## config.mk

```make
export PLATFORM = ihp-sg13g2
export DESIGN_NAME = vid_output_mux
export DESIGN_NICKNAME = d
export VERILOG_FILES = /design/src/rtl/vid_pkg.sv /design/src/rtl/vid_frame_watchdog.sv /design/src/rtl/vid_output_mux.sv
export SDC_FILE = /design/constraint.sdc
export NUM_CORES = 1
export LEC_CHECK = 0
export BUFFER_PORTS_ARGS = -buffer_cell sg13g2_buf_4
export CORE_MARGIN = 25
export CORE_UTILIZATION = 45
export DETAILED_ROUTE_END_ITERATION = 7
export PLACE_DENSITY = 0.76
export SETUP_SLACK_MARGIN = 0.02
export SKIP_CTS_REPAIR_TIMING = 1
export SLEW_MARGIN = 20
export SYNTH_ARGS = -nofsm -noshare
export SYNTH_HDL_FRONTEND = slang
export SYNTH_SLANG_ARGS = --single-unit
export TNS_END_PERCENT = 30
```

## constraint.sdc

```tcl
create_clock -name vid_clk -period 2.3 [get_ports vid_clk]
set_input_delay 0.46 -clock vid_clk [delete_from_list [all_inputs] [get_ports vid_clk]]
set_output_delay 0.46 -clock vid_clk [all_outputs]
set_load 0.05 [all_outputs]
```

## src/rtl/vid_pkg.sv

```systemverilog
// Shared types and helpers for the video output mux: FSM encoding, blank colour, bus slicing.
package vid_pkg;

  typedef enum logic [1:0] {
    ST_LOCKED  = 2'd0,
    ST_PENDING = 2'd1,
    ST_MUTE    = 2'd2
  } vid_state_e;

  localparam logic [15:0] VID_BLANK_DEFAULT = 16'h8080;

  // LSB position of source idx inside a packed multi-source bus.
  function automatic int vid_slice_lsb(input int idx, input int width);
    return idx * width;
  endfunction

endpackage

```

## src/rtl/vid_frame_watchdog.sv

```systemverilog
// Frame boundary detector on the selected source's vsync plus a saturating
// cycles-since-boundary counter used to force a switch away from a dead source.
module vid_frame_watchdog #(
  parameter int NUM_CH      = 2,
  parameter int SEL_W       = 3,
  parameter int WDOG_CYCLES = 2**22
) (
  input  logic              vid_clk,
  input  logic              vid_rst,
  input  logic [NUM_CH-1:0] i_vsync,
  input  logic [SEL_W-1:0]  i_sel,
  input  logic              i_clr,
  output logic              o_boundary,
  output logic              o_expired
);

  localparam int CNT_W = $clog2(WDOG_CYCLES + 1);

  logic [NUM_CH-1:0] r_vs_d;
  logic [CNT_W-1:0]  r_cnt;
  logic [NUM_CH-1:0] w_rise;
  logic              w_boundary;

  // History is kept per source so a select change never fakes an edge.
  always_comb begin
    w_rise     = i_vsync & ~r_vs_d;
    w_boundary = 1'b0;
    for (int i = 0; i < NUM_CH; i++) begin
      w_boundary = (i_sel == SEL_W'(i)) ? w_rise[i] : w_boundary;
    end
  end

  always_ff @(posedge vid_clk or posedge vid_rst) begin
    if (vid_rst) begin
      r_vs_d <= {NUM_CH{1'b0}};
      r_cnt  <= {CNT_W{1'b0}};
    end else begin
      r_vs_d <= i_vsync;
      if (i_clr || w_boundary) begin
        r_cnt <= {CNT_W{1'b0}};
      end else if (r_cnt != CNT_W'(WDOG_CYCLES)) begin
        r_cnt <= r_cnt + CNT_W'(1);
      end else begin
        r_cnt <= r_cnt;
      end
    end
  end

  assign o_boundary = w_boundary;
  assign o_expired  = (r_cnt >= CNT_W'(WDOG_CYCLES - 1));

endmodule

```

## src/rtl/vid_output_mux.sv

```systemverilog
// N-source native-video output mux with frame-aligned switching, post-switch mute
// and a vsync-loss watchdog; all outputs registered, one cycle of latency.
module vid_output_mux
  import vid_pkg::*;
#(
  parameter int                NUM_CH      = 2,
  parameter int                DATA_W      = 16,
  parameter int                SEL_W       = 3,
  parameter int                MUTE_FRAMES = 1,
  parameter int                WDOG_CYCLES = 2**22,
  parameter logic [DATA_W-1:0] BLANK_DATA  = DATA_W'(VID_BLANK_DEFAULT)
) (
  input  logic                     vid_clk,
  input  logic                     vid_rst,
  input  logic [NUM_CH-1:0]        vid_in_active_video,
  input  logic [NUM_CH-1:0]        vid_in_hblank,
  input  logic [NUM_CH-1:0]        vid_in_vblank,
  input  logic [NUM_CH-1:0]        vid_in_hsync,
  input  logic [NUM_CH-1:0]        vid_in_vsync,
  input  logic [NUM_CH*DATA_W-1:0] vid_in_data,
  input  logic [SEL_W-1:0]         sel_req,
  input  logic                     force_blank,
  output logic                     vid_out_active_video,
  output logic                     vid_out_hblank,
  output logic                     vid_out_vblank,
  output logic                     vid_out_hsync,
  output logic                     vid_out_vsync,
  output logic [DATA_W-1:0]        vid_out_data,
  output logic [SEL_W-1:0]         sel_active,
  output logic                     switch_pending,
  output logic                     wdog_trip,
  output logic [15:0]              switch_count
);

  localparam int MW = (MUTE_FRAMES > 1) ? $clog2(MUTE_FRAMES + 1) : 1;

  vid_state_e        r_state, w_state_nxt;
  logic [SEL_W-1:0]  r_sel_active, w_sel_nxt;
  logic [MW-1:0]     r_mute_cnt, w_mute_nxt;
  logic [15:0]       r_switch_count;
  logic              r_pending, r_wdog_trip, w_trip_nxt, w_switch;
  logic              w_req_valid, w_req_diff, w_boundary, w_expired, w_blank;
  logic              w_mux_de, w_mux_hb, w_mux_vb, w_mux_hs, w_mux_vs;
  logic [DATA_W-1:0] w_mux_data;
  logic              r_out_de, r_out_hb, r_out_vb, r_out_hs, r_out_vs;
  logic [DATA_W-1:0] r_out_data;

  vid_frame_watchdog #(
    .NUM_CH      (NUM_CH),
    .SEL_W       (SEL_W),
    .WDOG_CYCLES (WDOG_CYCLES)
  ) u_wdog (
    .vid_clk    (vid_clk),
    .vid_rst    (vid_rst),
    .i_vsync    (vid_in_vsync),
    .i_sel      (r_sel_active),
    .i_clr      (w_switch),
    .o_boundary (w_boundary),
    .o_expired  (w_expired)
  );

  assign w_req_valid = ({1'b0, sel_req} < (SEL_W + 1)'(NUM_CH));
  assign w_req_diff  = w_req_valid && (sel_req != r_sel_active);

  always_comb begin
    w_mux_de   = 1'b0;
    w_mux_hb   = 1'b0;
    w_mux_vb   = 1'b0;
    w_mux_hs   = 1'b0;
    w_mux_vs   = 1'b0;
    w_mux_data = {DATA_W{1'b0}};
    for (int i = 0; i < NUM_CH; i++) begin
      if (r_sel_active == SEL_W'(i)) begin
        w_mux_de   = vid_in_active_video[i];
        w_mux_hb   = vid_in_hblank[i];
        w_mux_vb   = vid_in_vblank[i];
        w_mux_hs   = vid_in_hsync[i];
        w_mux_vs   = vid_in_vsync[i];
        w_mux_data = vid_in_data[vid_slice_lsb(i, DATA_W) +: DATA_W];
      end else begin
        w_mux_de = w_mux_de;
      end
    end
  end

  // A boundary wins over a simultaneous watchdog expiry, so no trip is reported then.
  always_comb begin
    w_state_nxt = r_state;
    w_sel_nxt   = r_sel_active;
    w_mute_nxt  = r_mute_cnt;
    w_switch    = 1'b0;
    w_trip_nxt  = 1'b0;
    case (r_state)
      ST_LOCKED: begin
        if (w_req_diff) w_state_nxt = ST_PENDING;
        else            w_state_nxt = ST_LOCKED;
      end
      ST_PENDING: begin
        if (!w_req_diff) begin
          w_state_nxt = ST_LOCKED;
        end else if (w_boundary || w_expired) begin
          w_switch    = 1'b1;
          w_trip_nxt  = !w_boundary;
          w_sel_nxt   = sel_req;
          w_mute_nxt  = {MW{1'b0}};
          w_state_nxt = (MUTE_FRAMES > 0) ? ST_MUTE : ST_LOCKED;
        end else begin
          w_state_nxt = ST_PENDING;
        end
      end
      ST_MUTE: begin
        if (!w_boundary) begin
          w_state_nxt = ST_MUTE;
        end else if (r_mute_cnt >= MW'(MUTE_FRAMES - 1)) begin
          w_mute_nxt  = {MW{1'b0}};
          w_state_nxt = w_req_diff ? ST_PENDING : ST_LOCKED;
        end else begin
          w_mute_nxt  = r_mute_cnt + MW'(1);
        end
      end
      default: w_state_nxt = ST_LOCKED;
    endcase
  end

  always_ff @(posedge vid_clk or posedge vid_rst) begin
    if (vid_rst) begin
      r_state        <= ST_LOCKED;
      r_sel_active   <= {SEL_W{1'b0}};
      r_mute_cnt     <= {MW{1'b0}};
      r_switch_count <= 16'd0;
      r_pending      <= 1'b0;
      r_wdog_trip    <= 1'b0;
    end else begin
      r_state        <= w_state_nxt;
      r_sel_active   <= w_sel_nxt;
      r_mute_cnt     <= w_mute_nxt;
      r_switch_count <= w_switch ? r_switch_count + 16'd1 : r_switch_count;
      r_pending      <= (w_state_nxt == ST_PENDING);
      r_wdog_trip    <= w_trip_nxt;
    end
  end

  // Blanking only touches DE/data; sync and blank flags always follow the source.
  assign w_blank = force_blank || (r_state == ST_MUTE);

  always_ff @(posedge vid_clk or posedge vid_rst) begin
    if (vid_rst) begin
      r_out_de   <= 1'b0;
      r_out_hb   <= 1'b0;
      r_out_vb   <= 1'b0;
      r_out_hs   <= 1'b0;
      r_out_vs   <= 1'b0;
      r_out_data <= {DATA_W{1'b0}};
    end else begin
      r_out_de   <= w_mux_de && !w_blank;
      r_out_hb   <= w_mux_hb;
      r_out_vb   <= w_mux_vb;
      r_out_hs   <= w_mux_hs;
      r_out_vs   <= w_mux_vs;
      r_out_data <= w_blank ? BLANK_DATA : w_mux_data;
    end
  end

  assign vid_out_active_video = r_out_de;
  assign vid_out_hblank       = r_out_hb;
  assign vid_out_vblank       = r_out_vb;
  assign vid_out_hsync        = r_out_hs;
  assign vid_out_vsync        = r_out_vs;
  assign vid_out_data         = r_out_data;
  assign sel_active           = r_sel_active;
  assign switch_pending       = r_pending;
  assign wdog_trip            = r_wdog_trip;
  assign switch_count         = r_switch_count;

endmodule
```

==> results.md, run 1 <==
* P per Cell Area at 397.2 nW/um^2
* Num CTS Buffers at 17
* Clock transition at the registers of the reported paths at 30 ps
* Skew-Pair Late Insertion Delay at 330 ps
* Peak supply drop at 7.083 mV
* Design Power at 2.911 mW
* # clock sinks at 68
* CTS Buffer Depth at 2
* Library cells used by synthesis at 32
* Share of post-route cells with drive strength above 1 at 0.2850
* Main synth FF type: dfrbpq_1
* Metal2 WL at 6560 microns
* Max-slew violation total from the final report at 0
* Final core occ at 0.6299
* Delay-heaviest family, CP: simple AND/OR/NAND/NOR gates
* Tapcells at 0
* Diodes inserted at 0
* Period minus WS final at 1770 ps
* Violated checks: max-fanout violations
* Largest net degree at the start of global routing at 17
* Vias/cell at 5.800
* Final Setup Violations at 0
* Synthesized cell area at 5514 sq um
* # rows at 28
* Layout area overhead at 32.91%
* Avg Cell Area, Syn at 19.42 sq um
* CP Capture Type: flop
* Die area at 25820 sq um
* Setup crit start: u_wdog.r_cnt[1]
* Buffers and inverters on the worst path at 2
* Core Footprint at 11630 sq um
* Starting density of the core at 0.4740
* Max Cap Violations at 0
* Crit Path Category: reg2reg
* # nets final at 452
* First-pass GRT wire length at 17450 microns
* Slew HR at 0.8468
* Hold_sp: vid_in_vsync[0]
* Metal4 usage at 0
* Critical path's slowest cell: nor4_2
* Port Buffers at 89
* Die width at 160.7 microns
* F_max at 565.0 MHz
* Root buf cell: buf_4
* Fin cells at 414
* GRT Metal2 Usage at 0.1659
* Placed Instances at 385
* Most frequent cells in the layout: buf_4, dfrbpq_1, nor2_1, inv_1, buf_1
* Antenna viol nets, final at 0
* H-tree depth at 4
* Seq/Total Area, Yosys at 0.6042
* Io pins at 90
* RSZ-0062 raised after global routing: no
* CP Launch Type: flop
* Syn Nets at 332
* Post-synthesis cell count at 284
* Reg-to-reg startpoint: u_wdog.r_cnt[1]
* Slowest stage delay, CP at 290 ps
* Final WL at 11200 microns
* Die Y at 160.7 microns
* Max-fanout violation count at 1
* Total Routing Usage GR at 0.06090
* CP dominant cell by count: buf_1
* Setup TNS at 0 ps
* DRC violations left at 0
* Post-synthesis register bit count at 68
* Commonest non-fill, non-tap cell in the layout: buf_4
* CTS tree: built
* Worst path arrival time at 1980 ps
* Via count at 2401
* Pleak at 326.3 nW
* Tcrit/Tclk final at 0.7695
* CP Max Fanout at 8
* Average routed wire per standard cell at 27.06 microns
* Number of global-route vias before repair at 2526
* Grt ovf at 0
* Ys Warns at 1
* Clock Skew at 4.821 ps
* Initial antenna violation count at 0
* GR peak layer: Metal2
* Outcome: complete, but fails checks
* DR WL Metal3 at 4404 microns
* Ordered cell list for the critical path: nand4_1 -> nor4_2 -> and3_1 -> o21ai_1 -> buf_1 -> buf_1 -> nor2_2 -> xor2_1
* Worst Hold Class: in2reg
* Crit path required time at 2510 ps
* DR WL Metal4 at 238 microns
* Placer congestion estimate at 0.5219
* Drt pass-1 iters at 4
* Final HPWL DP at 8867 microns
* Final Hold Viols at 0
* DR iter-0 viols at 134
* GR Layer Usage Metal3 at 0.08686
* Worst-margin pin slew at 384.2 ps
## final timing paths
check / endpoint / slack [ps] / cells after the start
max in group asynchronous: sel_active[2] / 1190 / 5
hold / removal: u_wdog.r_vs_d[0] / 230 / 1
setup reg to reg: switch_count[1] / 530 / 8
setup / recovery: switch_count[1] / 530 / 8
hold reg to reg: switch_count[15] / 290 / 1
min in group asynchronous: u_wdog.r_cnt[6] / 420 / 2
## cell usage after synthesis, types with 8 or more instances
library cell  count  area share
nand2_1          10       0.013
xor2_1           19       0.050
buf_1             9       0.012
nand3_1          10       0.016
inv_1            18       0.018
and2_1            8       0.013
nor2_1           44       0.058
xnor2_1          20       0.053
a22oi_1          21       0.041
dfrbpq_1         68        0.60
nand4_1          13       0.026
nor3_1            8       0.013
## cells by family after synthesis
group	Yosys count	synth area share
compound gates	26	0.05120
buf+inv	30	0.03818
simple gates	120	0.2004
xor+xnor	39	0.1027
mux	1	0.003291
flops	68	0.6042
## state kept, by name, indices dropped and copies added, names as in the netlist
register              count
u_wdog.r_cnt             23
switch_count             16
vid_out_data             16
sel_active                3
u_wdog.r_vs_d             2
r_state                   1
switch_pending            1
vid_out_active_video      1
vid_out_hblank            1
vid_out_hsync             1
vid_out_vblank            1
vid_out_vsync             1
wdog_trip                 1
## metrics by stage
stage	hold WS [ps]	instance area [sq um]	setup slack, ps
2_1_floorplan	286.9	5514	444.5
3_5_place_dp	275.0	6871	519.6
5_1_grt	202.2	7328	399.7
6_report	225.5	7328	530.1
4_1_cts	214.9	7328	531.9
3_3_place_gp	276.0	6871	582.1
## per-layer routing
metal	part of all wire	up-vias
Metal5	0	-
Metal4	0.021	0
Metal3	0.39	45
Metal2	0.59	1084
Metal1	-	1272
## area by class of cell
type | instances | area (sq um)
clock buffers | 17 | 391.9
clock inverters | 12 | 65.32
fillers | 572 | 4306
inverters | 18 | 97.98
multi-input cells | 186 | 1972
flip-flops and latches | 68 | 3331
repair buffers | 113 | 1470
## report_power, final
part / switching (mW) / internal (mW)
registers: 0.0434 / 1.68
logic: 0.179 / 0.142
clock network: 0.327 / 0.539
No activity file was read; power rests on OpenSTA's default activity.
==> inputs of run 2 (changes only) <==
--- a/config.mk
+++ b/config.mk
@@ -5,6 +5,7 @@
 export SDC_FILE = /design/constraint.sdc
 export NUM_CORES = 1
 export LEC_CHECK = 0
+export ABC_AREA = 1
 export BUFFER_PORTS_ARGS = -buffer_cell sg13g2_buf_4
 export CORE_MARGIN = 25
 export CORE_UTILIZATION = 45
==> constraint.sdc (replaced) <==
create_clock -name vid_clk -period 1.76 [get_ports vid_clk]
set_input_delay 0.352 -clock vid_clk [delete_from_list [all_inputs] [get_ports vid_clk]]
set_output_delay 0.352 -clock vid_clk [all_outputs]
set_load 0.05 [all_outputs]
==> run 2 against run 1 <==
  * Cell count is 11% higher
  * Via count rose by 8.7%
  * Clock-buffer cell count unchanged
  * Fmax grew 13%
  * Total power rose by 23%
  * Sequential power up 26%
  * Worst setup slack worse by 330 ps
  * Critical path type unchanged
  * The flow still finishes with violations (max-fanout violations)
  * Clock skew fell by 1.7 ps
==> results.md, run 2 <==
* Grt ovf at 0
* Post-DP Area at 6929 sq um
* DR WL Metal4 at 366 microns
* Via count at 2609
* Critical path's slowest cell: dfrbpq_1
* Reg2Reg Depth at 11
* Initial antenna violation count at 0
* Reg area at 3331 sq um
* Top-count cell post-synth: dfrbpq_1
* DR iter-0 viols at 177
* Diodes inserted at 0
* CP Max Fanout at 8
* H-tree depth at 4
* Final HPWL DP at 9575 microns
* Layout area overhead at 34.09%
* Antenna viol nets, final at 0
* Worst-margin pin slew at 288.8 ps
* Biggest register: u_wdog.r_cnt
* Final core occ at 0.6349
* Commonest non-fill, non-tap cell in the layout: buf_4
* Post-synthesis mux area share at 0
* Num CTS Buffers at 17
* Port Buffers at 89
* Final WS setup at 199.8 ps
* Design Power at 3.589 mW
* Die Y at 160.6 microns
* DR WL Metal3 at 4231 microns
* Crit Path Category: reg2reg
* # clock sinks at 68
* Simple logic cell fraction of the synthesized area at 0.2490
* Number of global-route vias before repair at 2665
* CTS Buffer Depth at 2
* Worst R2R Setup Slack at 200 ps
* Crit path required time at 1970 ps
* Core Footprint at 11630 sq um
* Slowest stage delay, CP at 230 ps
* Io pins at 90
* # nets final at 499
* Placer congestion estimate at 0.4823
* Final Hold Viols at 0
* Post-synth top area cell: dfrbpq_1
* Library cells used by synthesis at 24
* Area of the multi-input gates at 1905 sq um
* Total Routing Usage GR at 0.06433
* Final WL at 11660 microns
* Fill cell count at 600
* Vias/cell at 5.659
* Die area at 25810 sq um
* Clock Skew at 3.082 ps
* Largest family of logic cells by synthesized area: simple AND/OR/NAND/NOR gates
* Main synth FF type: dfrbpq_1
* Clock transition at the registers of the reported paths at 30 ps
* Tapcells at 0
* Outcome: complete, but fails checks
* Pleak at 312.6 nW
* Finished Cell Area at 7386 sq um
* Seq/Total Area, Yosys at 0.6048
* CP Launch Type: flop
* Levels on crit path at 11
* Synthesized cell area at 5509 sq um
* XOR/XNOR Fraction of Synth Area at 0.03162
* Average routed wire per standard cell at 25.30 microns
* RSZ-0062 raised after global routing: no
* Share of post-route cells with drive strength above 1 at 0.2538
* Ys Warns at 1
* Peak supply drop at 4.028 mV
* Ordered cell list for the critical path: nand2_1 -> nor2_1 -> nand2_1 -> nor2_1 -> nand3_1 -> nand2_1 -> nand3_1 -> buf_4 -> buf_1 -> nor2_2 -> xnor2_1
* Period minus WS final at 1560 ps
* CP Capture Type: flop
* Hold-critical path depth at 1
* Max Cap Violations at 0
* CTS tree: built
* P per Cell Area at 485.8 nW/um^2
* Worst path arrival time at 1770 ps
* Buffers and inverters on the worst path at 2
* CP dominant cell by count: nand2_1
* Max-fanout violation count at 1
* Slew HR at 0.8848
* Metal2 WL at 7062 microns
* Final Setup Violations at 0
* Post-synthesis cell count at 324
* Root buf cell: buf_4
* First-pass GRT wire length at 18320 microns
* Post-synthesis register bit count at 68
* Avg Cell Area, Syn at 17.00 sq um
* Violated checks: max-fanout violations
* Die width at 160.6 microns
* # rows at 28
* Synth top cells by count: dfrbpq_1, nor2_1, nand2_1
* Largest net degree at the start of global routing at 17
* Most frequent cells in the layout: buf_4, dfrbpq_1, nor2_1, inv_1, nand2_1
* Pre-CTS WS at 183.6 ps
* Area fraction of the dominant cell type after synthesis at 0.6048
* Starting density of the core at 0.4735
* Syn Nets at 372
* Compound-Gate Fraction of Synth Area at 0.06512
* Skew-Pair Late Insertion Delay at 330 ps
* Worst Hold Class: in2reg
* DRC violations left at 0
* F_max at 640.9 MHz
* Drt pass-1 iters at 4
* Largest register FFs at 23
* Max-slew violation total from the final report at 0
* Largest cells by area after synthesis: dfrbpq_1, nor2_1, nand2_1, nor3_1, inv_1
* Setup TNS at 0 ps
* Delay-heaviest family, CP: simple AND/OR/NAND/NOR gates
* Tcrit/Tclk final at 0.8865
[run 2: cell count changes after synthesis, sizes merged, moves of 13 or more]
cell / delta
inv: +18
nand2: +29
nor2: +16
nor3: +18
xnor2: -13
xor2: -14
[run 2: power by group]
| group | internal, mW | switching, mW |
|---|---|---|
| combinational | 0.129 | 0.164 |
| clock | 0.705 | 0.431 |
| sequential | 2.14 | 0.0219 |
[run 2: worst paths after layout]
path | startpoint | end
worst max-delay path | u_wdog.r_cnt[17] | switch_count[10]
worst min-delay path | vid_in_vsync[0] | u_wdog.r_vs_d[0]
worst max register to register | u_wdog.r_cnt[17] | switch_count[10]
worst min register to register | u_wdog.r_cnt[0] | u_wdog.r_cnt[0]
max in group asynchronous | vid_rst | sel_active[0]
min in group asynchronous | vid_rst | vid_out_data[1]
[run 2: per-layer routing]
metal | global-route usage | share of wire | vias up
Metal1 | - | - | 1380
Metal2 | 0.1827 | 0.61 | 1180
Metal3 | 0.08498 | 0.36 | 49
Metal4 | 0.001217 | 0.031 | 0
Metal5 | 0 | 0 | -
[run 2: kinds of logic after synthesis]
group	Yosys count
compound gates	36
simple gates	164
xor+xnor	12
flops	68
buf+inv	44
[run 2: worst reg2reg max path: stages, from the launching register on]
cell and delay [ps]:
dfrbpq_1 230, nand2_1 70, nor2_1 110, nand2_1 100, nor2_1 70, nand3_1 140
nand2_1 80, nand3_1 200, buf_4 160, buf_1 110, nor2_2 60, xnor2_1 90
[run 2: final cells by class]
class                   instances  share of cell area
clock inverters                12            0.008843
inverters                      36             0.02677
repair buffers                116              0.2024
flip-flops and latches         68              0.4510
clock buffers                  17             0.05306
multi-input cells             212              0.2579
[run 2: metrics by stage]
step | instances | hold slack, ps
global placement | 432 | 280.3
global route | 461 | 77.10
CTS | 461 | 100.8
finish | 461 | 108.8
detailed placement | 432 | 284.5
floorplan | 324 | 263.6
==> inputs of run 3 (changes only) <==
--- a/config.mk
+++ b/config.mk
@@ -16,5 +16,6 @@
 export SLEW_MARGIN = 20
 export SYNTH_ARGS = -nofsm -noshare
 export SYNTH_HDL_FRONTEND = slang
+export SYNTH_HIERARCHICAL = 1
 export SYNTH_SLANG_ARGS = --single-unit
 export TNS_END_PERCENT = 30
==> run 3 against run 2 <==
  * Global-route usage hardly changed
  * Worst hold slack better by 6.3 ps
  * The run still ends with max-fanout violations unresolved
  * Synthesized cell count grew 2.2%
  * Largest power group unchanged
==> results.md, run 3 <==
* Post-synth top area cell: dfrbpq_1
* Worst-margin pin slew at 210.9 ps
* Violated checks: max-fanout violations
* Diodes inserted at 0
* Number of global-route vias before repair at 2743
* Crit Path Category: reg2reg
* Period minus WS final at 1680 ps
* P per Cell Area at 539.9 nW/um^2
* CP Max Fanout at 3
* Ordered cell list for the critical path: nand2_2 -> nor2_1 -> nand3_1 -> nor2_2 -> nand3_1 -> nand2_2 -> nor2_1 -> nor2_2 -> nand2_2 -> nor3_2 -> nand3_1 -> buf_2 -> nor2b_2 -> nand3_1 -> a21oi_1
* Initial antenna violation count at 0
* Largest register FFs at 23
* # nets final at 522
* Die width at 161.3 microns
* Library cells used by synthesis at 26
* Outcome: complete, but fails checks
* # clock sinks at 68
* DR WL Metal4 at 314 microns
* Commonest non-fill, non-tap cell in the layout: buf_4
* Largest net degree at the start of global routing at 17
* Placer congestion estimate at 0.4962
* Top-count cell post-synth: dfrbpq_1
* Setup TNS at 0 ps
* Max-slew violation total from the final report at 0
* Final WL at 12300 microns
* Tapcells at 0
* Delay-heaviest family, CP: simple AND/OR/NAND/NOR gates
* Reg-to-reg startpoint: u_wdog/r_cnt[0]
* Final core occ at 0.6288
* Io pins at 90
* Max-fanout violation count at 1
* Syn Nets at 379
* Drt pass-1 iters at 5
* Largest cells by area after synthesis: dfrbpq_1, nor2_1, nand2_1, inv_1, nor3_1
* Crit path required time at 1960 ps
* Metal2 WL at 7344 microns
* Post-synthesis register bit count at 68
* DR iter-0 viols at 180
* Max Cap Violations at 0
* CP dominant cell by count: nand3_1
* Area fraction of the dominant cell type after synthesis at 0.5981
* Synth top cells by count: dfrbpq_1, nor2_1, inv_1
* Num CTS Buffers at 17
* Port Buffers at 89
* Share of post-route cells with drive strength above 1 at 0.2831
* Vias/cell at 5.667
* Layout area overhead at 36.61%
* Slew HR at 0.9159
* Final Setup Violations at 0
* Worst path arrival time at 1880 ps
* F_max at 595.2 MHz
* Worst Hold Class: in2reg
* Buffers and inverters on the worst path at 1
* Core Footprint at 12100 sq um
* # rows at 29
* Hold_ws at 115.1 ps
* CP Capture Type: flop
* Biggest register: u_wdog/r_cnt
* DR WL Metal3 at 4643 microns
* Final HPWL DP at 9796 microns
* Seq/Total Area, Yosys at 0.5981
* Post-synthesis cell count at 331
* Main synth FF type: dfrbpq_1
* Grt ovf at 0
* Hold_sp: vid_in_vsync[0]
* Via count at 2743
* Die area at 26000 sq um
* Clock Skew at 3.348 ps
* Hold-critical path depth at 1
* CTS Buffer Depth at 2
* Critical path's slowest cell: dfrbpq_1
* Avg Cell Area, Syn at 16.83 sq um
* Antenna viol nets, final at 0
* Most frequent cells in the layout: buf_4, dfrbpq_1, inv_1, nor2_1, nand2_1
* Clock transition at the registers of the reported paths at 30 ps
* Slowest stage delay, CP at 200 ps
* Reg2Reg Depth at 15
* DRC violations left at 0
* Tcrit/Tclk final at 0.9546
* RR Endpoint: switch_count[14]
* Total Routing Usage GR at 0.06391
* Die Y at 161.3 microns
* First-pass GRT wire length at 18460 microns
* Worst R2R Setup Slack at 80 ps
* CP Launch Type: flop
* Root buf cell: buf_4
* Starting density of the core at 0.4603
* Final Hold Viols at 0
* Average routed wire per standard cell at 25.42 microns
* Pleak at 338.0 nW
* Peak supply drop at 5.007 mV
* Skew-Pair Late Insertion Delay at 330 ps
* Ys Warns at 4
* Hold endpoint: u_wdog/r_vs_d[0]
* Synthesized cell area at 5570 sq um
* CTS tree: built
* H-tree depth at 4
* DR top layer: Metal4
==> run 3: cell types whose count changed after synthesis, moves of 4 or more <==
cell | previous run | this run
a21oi_1 | 9 | 14
inv_1 | 36 | 44
nand2_2 | 0 | 4
nand3_1 | 9 | 18
nor2_1 | 60 | 50
nor3_1 | 24 | 20
==> run 3: logic make-up (layout without fill, tap and decap cells) <==
| family | after synthesis | count (layout) | synth area share |
|---|---|---|---|
| buffers and inverters | 50 | 203 | 0.05505 |
| AOI/OAI and AO/OA | 39 | 39 | 0.06831 |
| and+or+nand+nor | 164 | 164 | 0.2525 |
| xor gates and xnor gates | 10 | 10 | 0.02606 |
| DFF | 68 | 68 | 0.5981 |
==> run 3: through the flow <==
stage / instances / instance area [sq um] / setup slack [ps] / power [mW]
after global routing: 484 / 7610 / -35.88 / 4.266
final: 484 / 7610 / 79.99 / 4.108
after detailed placement: 446 / 7047 / 42.23 / 2.981
after CTS: 475 / 7504 / 35.69 / 4.123
after floorplan: 331 / 5570 / 94.82 / 2.696
after global placement: 446 / 7047 / 90.72 / 2.970
==> run 3: how the worst max path moves through the flow <==
stage	slack, ps	startpoint	cells after the start	to
floorplan	90	vid_in_vsync[1]	11	switch_count[15]
global placement	90	vid_in_vsync[1]	12	switch_count[3]
detailed placement	40	u_wdog/r_cnt[10]	14	switch_count[9]
CTS	40	u_wdog/r_cnt[10]	15	switch_count[3]
global route	-40	u_wdog/r_cnt[11]	15	switch_count[14]
finish	80	u_wdog/r_cnt[0]	15	switch_count[14]
==> run 3: per-layer routing <==
metal / vias up / GRT usage
Metal3: 70 / 0.08947
Metal5: - / 0
Metal4: 0 / 0
Metal1: 1436 / -
Metal2: 1237 / 0.1764
==> run 3: cell type report <==
type                            instances  area, sq um
Sequential cell                        68         3340
Fill cell                             608         4492
Timing Repair Buffer                  129         1606
Inverter                               45        248.6
Clock inverter                         12        65.32
Multi-Input combinational cell        213         1958
Clock buffer                           17        391.9
==> run 3: power by group <==
group / switching (mW) / internal [mW] / total [mW]
clock: 0.436 / 0.704 / 1.14
combinational: 0.406 / 0.252 / 0.658
sequential: 0.0485 / 2.26 / 2.31
total: 0.891 / 3.22 / 4.11
